$ cat config.mk
export PLATFORM = asap7
export DESIGN_NAME = shift_tap_ctrl
export DESIGN_NICKNAME = d
export VERILOG_FILES = /design/src/rtl/shift_tap_ctrl.sv
export SDC_FILE = /design/constraint.sdc
export NUM_CORES = 1
export LEC_CHECK = 0
export BUFFER_PORTS_ARGS = -buffer_cell BUFx2_ASAP7_75t_R
export CAP_MARGIN = 20
export CORE_MARGIN = 1
export CORE_UTILIZATION = 42
export CORNER = BC
export CTS_BUF_LIST = BUFx8_ASAP7_75t_R
export CTS_CLUSTER_DIAMETER = 30
export DETAILED_ROUTE_END_ITERATION = 7
export HOLD_SLACK_MARGIN = 15.0
export PLACE_DENSITY = 0.7
export SETUP_SLACK_MARGIN = 10.0
export SLEW_MARGIN = 20
export SYNTH_ARGS = -nofsm -noshare
export SYNTH_HDL_FRONTEND = slang
export SYNTH_SLANG_ARGS = --single-unit
$ cat constraint.sdc
# times in ps, capacitances in fF
create_clock -name clock -period 200 [get_ports clock]
set_clock_uncertainty 15 [all_clocks]
set_input_delay 20 -clock clock [delete_from_list [all_inputs] [get_ports clock]]
set_output_delay 20 -clock clock [all_outputs]
set_load 10 [all_outputs]
$ cat src/rtl/shift_tap_ctrl.sv
// Write/read sequencer for the line-buffer bank: line addressing, rotating RAM pointer,
// valid-line mask, overflow flag, and sync/de delay pipes aligned with the tap data.
//
// state      | meaning
// WAIT_FRAME | no frame seen since reset; pixels are ignored
// BLANK      | inside a frame, between lines
// ACTIVE     | writing pixels of the current line
module shift_tap_ctrl #(
   parameter int COL    = 2,
   parameter int DSIZE  = 10,
   parameter int ASIZE  = 10,
   parameter int RD_LAT = 2
) (
   input  logic             clock,
   input  logic             rst_n,
   input  logic             in_vs,
   input  logic             in_de,
   input  logic [DSIZE-1:0] in_data,
   output logic             wr_en,
   output logic [ASIZE-1:0] wr_addr,
   output logic [DSIZE-1:0] wr_data,
   output logic             rd_en,
   output logic [ASIZE-1:0] rd_addr,
   output logic [COL-1:0]   rd_mask,
   output logic [3:0]       wr_point,
   output logic [3:0]       rd_point,
   output logic             out_vs,
   output logic             out_de,
   output logic             ovf
);

   localparam int LW = $clog2(COL + 1);
   localparam logic [ASIZE-1:0] ADDR_MAX = '1;

   typedef enum logic [1:0] {WAIT_FRAME, BLANK, ACTIVE} state_t;

   state_t          state;
   logic            vs_q;
   logic            vs_rise;
   logic [LW-1:0]   line_cnt;
   logic [LW-1:0]   line_cnt_nxt;
   logic [RD_LAT:0] vs_pipe;
   logic [RD_LAT:0] de_pipe;

   function automatic logic [COL-1:0] fill_mask(input logic [LW-1:0] n);
      fill_mask = '0;
      for (int k = 0; k < COL; k++)
         fill_mask[k] = (k < int'(n));
   endfunction

   assign vs_rise      = in_vs & ~vs_q;
   assign line_cnt_nxt = (line_cnt == LW'(COL)) ? line_cnt : line_cnt + 1'b1;

   // ram_list sees the same address/pointer on both ports; only the mask differs in meaning
   assign rd_en    = wr_en;
   assign rd_addr  = wr_addr;
   assign rd_point = wr_point;
   assign out_vs   = vs_pipe[RD_LAT];
   assign out_de   = de_pipe[RD_LAT];

   always_ff @(posedge clock or negedge rst_n) begin
      if (!rst_n) begin
         state    <= WAIT_FRAME;
         vs_q     <= 1'b0;
         vs_pipe  <= '0;
         de_pipe  <= '0;
         wr_en    <= 1'b0;
         wr_addr  <= '0;
         wr_data  <= '0;
         wr_point <= '0;
         line_cnt <= '0;
         rd_mask  <= '0;
         ovf      <= 1'b0;
      end else begin
         vs_q    <= in_vs;
         vs_pipe <= {vs_pipe[RD_LAT-1:0], in_vs};
         de_pipe <= {de_pipe[RD_LAT-1:0], in_de};

         if (vs_rise) begin
            // a line cut off by frame start is dropped without advancing the pointer
            state    <= BLANK;
            wr_en    <= 1'b0;
            wr_addr  <= '0;
            wr_point <= '0;
            line_cnt <= '0;
            rd_mask  <= '0;
            ovf      <= 1'b0;
         end else begin
            case (state)
               WAIT_FRAME: begin
                  wr_en <= 1'b0;
               end
               BLANK: begin
                  if (in_de) begin
                     wr_en   <= 1'b1;
                     wr_addr <= '0;
                     wr_data <= in_data;
                     state   <= ACTIVE;
                  end else begin
                     wr_en <= 1'b0;
                  end
               end
               ACTIVE: begin
                  if (in_de) begin
                     if (wr_addr == ADDR_MAX) begin
                        wr_en <= 1'b0;
                        ovf   <= 1'b1;
                     end else begin
                        wr_en   <= 1'b1;
                        wr_addr <= wr_addr + 1'b1;
                        wr_data <= in_data;
                     end
                  end else begin
                     wr_en    <= 1'b0;
                     state    <= BLANK;
                     wr_point <= (wr_point == 4'(COL - 1)) ? 4'd0 : wr_point + 4'd1;
                     line_cnt <= line_cnt_nxt;
                     rd_mask  <= fill_mask(line_cnt_nxt);
                  end
               end
               default: begin
                  wr_en <= 1'b0;
                  state <= WAIT_FRAME;
               end
            endcase
         end
      end
   end

endmodule

==> run_results.csv, run 1 <==
group,metric,value,unit
floorplan,initial_core_util,42.9,%
clock_tree,cts_resized,0,
setup_path,r2r_slack,-3,ps
detailed_routing,drt_iter0_markers,23,
clock_tree,cts_buffer_depth,2,
logic_synthesis,avgSynthCellArea,0.140,sq um
grt,grt_pass1_vias,2101,
sta,hold_viol,0,
logic_synthesis,synth.most_common_cell,"INVx1",
setup_path,crit_family,"simple AND/OR/NAND/NOR gates",
outcome,violations,"setup timing",
floorplan,io_pins,59,
detailed_routing,wl_per_cell,1.37,microns
setup_path,worst-path-buf-inv,1,
sta,max_freq,4.92,GHz
floorplan,core_area,61.7,sq um
detailed_routing,avgViaCountPerCell,5.50,
grt,grt_util_all_layers,6.91,%
setup_path,critPathLaunch,"rd_addr[7]$_DFFE_PN0P_",
logic_synthesis,synthArstFlopShare,100,%
setup_path,cp-end-kind,"register",
pwr,seqPwrFrac,31.5,%
detailed_routing,drc,0,
sta,finalMaxSlewViolations,0,
floorplan,rows,29,
setup_path,crit_required,207,ps
grt,grt_max_degree,38,
floorplan,dieWidth,9.94,microns
outcome,status,"finished with violations",
placed_design,dp_cells,338,
sta,worst_pin_slew,117,ps
clock_tree,htreeDepth,2,
pwr,total_leakage_power,19.4,nW
pwr,clkPwrFrac,24.6,%
placed_design,routabilityCongestion,0.549,
run,cap_violations,0,
setup_path,worstPathArrival,210,ps
finish,nets,342,
floorplan,die_y,9.94,microns
finish,fin_cells,387,
pwr,power_switching,0.000374,W
clock_tree,clk_latency,36,ps
sta,final.min_clock_period,203,ps
finish,drive_gt1_share,46.2,%
finish,final_area,38.2,sq um
pwr,p_sw_share,41.5,%
logic_synthesis,synthTopCellsByArea,"DFFASRHQNx1 (53%), INVx1 (7.1%), AO21x1 (5.6%)",
grt,grt_overflow,0,
logic_synthesis,yosysSeqAreaShare,52.9,%
logic_synthesis,synthCells,189,
logic_synthesis,synth_top_area_share,52.9,%
sta,relSlewSlack,63.4,%
detailed_routing,drt_pre_antenna_iters,4,
setup_path,start_kind,"register",
sta,layout_setup_ws,-3.24,ps
setup_path,crit_type,"register to register",
clock_tree,path_clk_slew,12,ps
hold_path,hold_path.class,"register to register",
logic_synthesis,ys_seq_elements,37,
setup_path,crit_path_top_delay_cell,"DFFASRHQNx1",
finish,multi_input_area,9.10,sq um
finish,seqCellArea,14.0,sq um
clock_tree,postCtsSetupBuffers,0,
setup_path,path_cells,"OR5x1 > NOR3x2 > AO221x1 > BUFx3 > AND2x2 > AO21x1",
pwr,max-vdd-ir-drop,0.00711,V
finish,fillers,348,
placed_design,portBuffers,58,
detailed_routing,routed_wirelength,531,microns
placed_design,preCtsSetupSlack,0.387,ps
hold_path,hold_start,"vs_pipe[1]$_DFF_PN0_",
sta,rsz0062_at_grt,"yes",
logic_synthesis,synth_area,26.5,sq um
setup_path,critPathMaxFanout,7,
pwr,pwr_density_cell,23700,nW/um^2
pwr,combPwrFrac,43.9,%
clock_tree,cts_root_buf,"BUFx8",
finish,n_antenna_cell,0,
detailed_routing,ant_nets,0,
pwr,p_int,0.000528,W
placed_design,place_area,34.1,sq um
sta,setup_viol,12,
logic_synthesis,synth_ff_type,"DFFASRHQNx1",
clock_tree,cts_tree,"built",
placed_design,dp_hpwl,383,microns
floorplan,dieArea,98.9,sq um
clock_tree,cts_buffers,5,
logic_synthesis,yosysWarnings,1,
setup_path,r2r-start,"rd_addr[7]$_DFFE_PN0P_",
finish,area_growth,44.0,%
grt,grt_pass1_wl,889,microns
setup_path,critPathMaxStageDelay,44,ps
logic_synthesis,synthTopCellsByCount,"INVx1 (43), DFFASRHQNx1 (37), BUFx2 (19)",
sta,finalCritPeriodShare,102,%
logic_synthesis,synth_cell_types,28,
logic_synthesis,synth.largest_area_cell,"DFFASRHQNx1",
clock_tree,clock-sinks,37,
detailed_routing,vias,2128,
-- path summary, 6_finish.rpt --
check,endpoint,cells after the start
min in group asynchronous,rd_mask[0]$_DFFE_PN0P_,4
max in group asynchronous,wr_data[4]$_DFFE_PN0P_,4
hold reg to reg,vs_pipe[2]$_DFF_PN0_,1
setup reg to reg,wr_data[2]$_DFFE_PN0P_,6
setup / recovery,wr_data[2]$_DFFE_PN0P_,6
hold / removal,vs_pipe[2]$_DFF_PN0_,1
-- routing by layer --
metal / routed length, microns / part of all wire (%) / up-vias / track usage, %
M2: 193 / 36 / 1147 / 14.0
M6: 0 / 0 / 0 / 0
M4: 47 / 8.9 / 35 / 2.61
M5: 25 / 4.7 / 0 / 2.37
M7: 0 / 0 / - / 0
M1: - / - / 832 / -
M3: 265 / 50 / 114 / 14.7
-- stage by stage --
stage               hold slack [ps]  total power, W  utilization (%)  setup TNS, ps
finish                         15.8        0.000903             61.8          -16.5
global route                   17.0        0.000927             61.8          -98.3
CTS                            16.8        0.000905             61.8          -7.25
detailed placement             9.81        0.000668             55.2              0
floorplan                     -11.9        0.000593                -          -88.3
global placement               9.93        0.000665             55.2              0
-- kinds of logic after synthesis --
family,synth area share (%)
xor gates and xnor gates,1.21
buffers and inverters,12.9
other,0.165
AOI/OAI and AO/OA,15.5
DFF,52.9
and+or+nand+nor,17.3
-- power by group through the flow --
stage	clock network, W	registers (W)	logic, W
detailed placement	0	0.000290	0.000379
global placement	0	0.000289	0.000377
CTS	0.000223	0.000285	0.000397
global route	0.000231	0.000287	0.000409
finish	0.000222	0.000285	0.000396
floorplan	0	0.000288	0.000305
-- layout by cell type, fill, tap and decap left out, drive strengths merged, types with 2 or more instances in the layout --
cell and count:
OR3 5, AO22 5, TIEHI 37, OR2 2, NOR2 4, OA21 3, AND3 15, OR4 2
AOI211 2, DFFASRHQN 37, AO221 5, AND2 14, NAND2 3, AND4 2, INV 46, BUF 121
AO21 18, OA211 2
-- timing repair --
item                                    in CTS  in global routing
endpoints found under the setup margin      18                 19
hold buffers                                41                  0
pin swaps                                    0                  3
gates cloned                                 0                  0
endpoints found under the hold margin       58                  0
-- final cells by class --
type | instances | share of cell area, %
clock buffers | 5 | 2.29
clock inverters | 3 | 0.535
inverters | 43 | 4.93
multi-input cells | 88 | 23.8
flip-flops and latches | 37 | 36.8
well taps | 58 | 4.43
tie cells | 37 | 4.24
repair buffers | 116 | 23.0
-- sequential cells by signal (all words and copies together), names as in the netlist --
register / count
rd_en: 1
wr_data: 10
ovf: 1
vs_pipe: 3
line_cnt: 2
state: 2
rd_addr: 10
de_pipe: 3
rd_mask: 1
rd_point: 4
(Power assumes the default switching activity.)
==> run 2: changes to the inputs <==
--- a/config.mk
+++ b/config.mk
@@ -14,6 +14,7 @@
 export CTS_CLUSTER_DIAMETER = 30
 export DETAILED_ROUTE_END_ITERATION = 7
 export HOLD_SLACK_MARGIN = 15.0
+export MAX_ROUTING_LAYER = M5
 export PLACE_DENSITY = 0.7
 export SETUP_SLACK_MARGIN = 10.0
 export SLEW_MARGIN = 20
==> run 2 against run 1 <==
Net effect: the flow still finishes with violations (setup timing); core utilization up 1.1 points; non-clock buffer count grew 3; fmax about the same; power rose by 4.9%; routed wire length is 2.6% higher; largest cell class unchanged; largest power group unchanged.
==> run_results.csv, run 2 (synthesis results as in run 1) <==
group,metric,value,unit
outcome,status,"finished with violations",
outcome,violations,"setup timing",
sta,worst_pin_slew,121,ps
setup_path,critPathMaxFanout,7,
detailed_routing,drt_iter0_markers,52,
floorplan,initial_core_util,42.9,%
detailed_routing,routed_wirelength,545,microns
sta,layout_setup_ws,-3.10,ps
placed_design,place_area,34.1,sq um
pwr,p_sw_share,40.4,%
finish,nets,345,
detailed_routing,avgViaCountPerCell,5.43,
pwr,pwr_density_cell,24400,nW/um^2
clock_tree,cts_tree,"built",
sta,finalMaxSlewViolations,0,
sta,setup_viol,8,
placed_design,routabilityCongestion,0.549,
hold_path,hold_path.class,"register to register",
detailed_routing,routed-wl-m3,271,microns
pwr,total_leakage_power,20.3,nW
grt,grt_pass1_vias,2127,
placed_design,dp_hpwl,375,microns
detailed_routing,wl_m2,210,microns
sta,max_freq,4.92,GHz
floorplan,core_area,61.7,sq um
setup_path,crit_path_top_delay_cell,"DFFASRHQNx1",
floorplan,die_y,9.94,microns
placed_design,portBuffers,58,
clock_tree,clk_latency,36,ps
detailed_routing,ant_nets,0,
detailed_routing,vias,2117,
pwr,max-vdd-ir-drop,0.00650,V
setup_path,crit_required,207,ps
setup_path,critPathMaxStageDelay,44,ps
grt,grt_pass1_wl,901,microns
pwr,power_switching,0.000383,W
grt,grt_max_degree,38,
detailed_routing,drt_pre_antenna_iters,2,
grt,grt_util_all_layers,9.13,%
grt,grt_overflow,0,
finish,layout_commonest_cell,"BUFx2",
setup_path,start_kind,"register",
setup_path,worstPathArrival,210,ps
pwr,p_int,0.000564,W
clock_tree,path_clk_slew,12,ps
sta,final.min_clock_period,203,ps
finish,drive_gt1_share,47.3,%
sta,hold_viol,0,
floorplan,dieWidth,9.94,microns
detailed_routing,route.m4.wl,39,microns
setup_path,cp-end-kind,"register",
setup_path,crit_type,"register to register",
setup_path,path_cells,"OR5x1 > NOR3x2 > AO221x1 > BUFx3 > AND2x2 > AO21x1",
clock_tree,cts_buffers,5,
finish,final_area,38.8,sq um
setup_path,worst-path-buf-inv,1,
sta,rsz0062_at_grt,"yes",
setup_path,crit_family,"simple AND/OR/NAND/NOR gates",
pwr,seqPwrFrac,30.0,%
run,cap_violations,0,
setup_path,r2r_slack,-3,ps
floorplan,io_pins,59,
clock_tree,cts_buffer_depth,2,
finish,area_growth,46.4,%
finish,fillers,351,
placed_design,preCtsSetupSlack,1.06,ps
detailed_routing,drc,0,
sta,fin_hold_ws,16.0,ps
clock_tree,clock-sinks,37,
clock_tree,cts_root_buf,"BUFx8",
finish,mostFrequentLayoutCells,"BUFx2 (99), INVx1 (41), DFFASRHQNx1 (37), TIEHIx1 (37), BUFx3 (19)",
sta,finalCritPeriodShare,102,%
clock_tree,htreeDepth,2,
detailed_routing,wl_per_cell,1.40,microns
pwr,combPwrFrac,44.3,%
floorplan,rows,29,
floorplan,dieArea,98.9,sq um
sta,relSlewSlack,62.3,%
finish,n_antenna_cell,0,
pwr,clkPwrFrac,25.7,%
## run 2: per-layer routing
layer	vias to the layer above	global-route usage [%]	share of wire [%]
M7	-	-	0
M6	0	-	0
M5	0	2.46	4.4
M4	34	2.36	7.2
M3	106	14.8	50
M2	1139	14.5	39
M1	838	-	-
## run 2: path summary, 6_finish.rpt
check,start,to,cells past startpoint
max reg2reg,rd_addr[7]$_DFFE_PN0P_,wr_data[1]$_DFFE_PN0P_,6
min in group asynchronous,rst_n,rd_mask[0]$_DFFE_PN0P_,4
max,rd_addr[7]$_DFFE_PN0P_,wr_data[1]$_DFFE_PN0P_,6
min,vs_pipe[1]$_DFF_PN0_,vs_pipe[2]$_DFF_PN0_,1
min reg2reg,vs_pipe[1]$_DFF_PN0_,vs_pipe[2]$_DFF_PN0_,1
max in group asynchronous,rst_n,wr_data[4]$_DFFE_PN0P_,4
## run 2: final cells by class
type	instances	area (sq um)	area share, %
Inverter	43	1.91	4.92
Tap cell	58	1.69	4.36
Clock buffer	6	1.05	2.70
Clock inverter	2	0.160	0.413
Timing Repair Buffer	119	9.03	23.3
Sequential cell	37	14.0	36.1
Multi-Input combinational cell	88	9.33	24.0
Tie cell	37	1.62	4.17
## run 2: metrics by stage
stage               instances  TNS (ps)  utilization [%]  total power, W
finish                    390     -14.3             62.9        0.000947
global route              390     -76.8             62.9        0.000973
CTS                       387     -6.94             62.0        0.000927
detailed placement        338         0             55.2        0.000668
global placement          338         0             55.2        0.000665
floorplan                 225     -88.3                -        0.000593
## run 2: what timing repair did
action	CTS	global route
setup buffers	0	3
hold buffers	41	0
gates resized for setup	0	6
endpoints found under the hold margin	58	0
endpoints found under the setup margin	18	20
pin swaps	0	7
## run 2: power groups by stage
| stage | combinational, W | sequential, W | clock, W |
|---|---|---|---|
| after floorplan | 0.000305 | 0.000288 | 0 |
| after global placement | 0.000377 | 0.000289 | 0 |
| after detailed placement | 0.000379 | 0.000290 | 0 |
| after CTS | 0.000397 | 0.000285 | 0.000245 |
| after global routing | 0.000433 | 0.000286 | 0.000253 |
| final | 0.000420 | 0.000284 | 0.000244 |
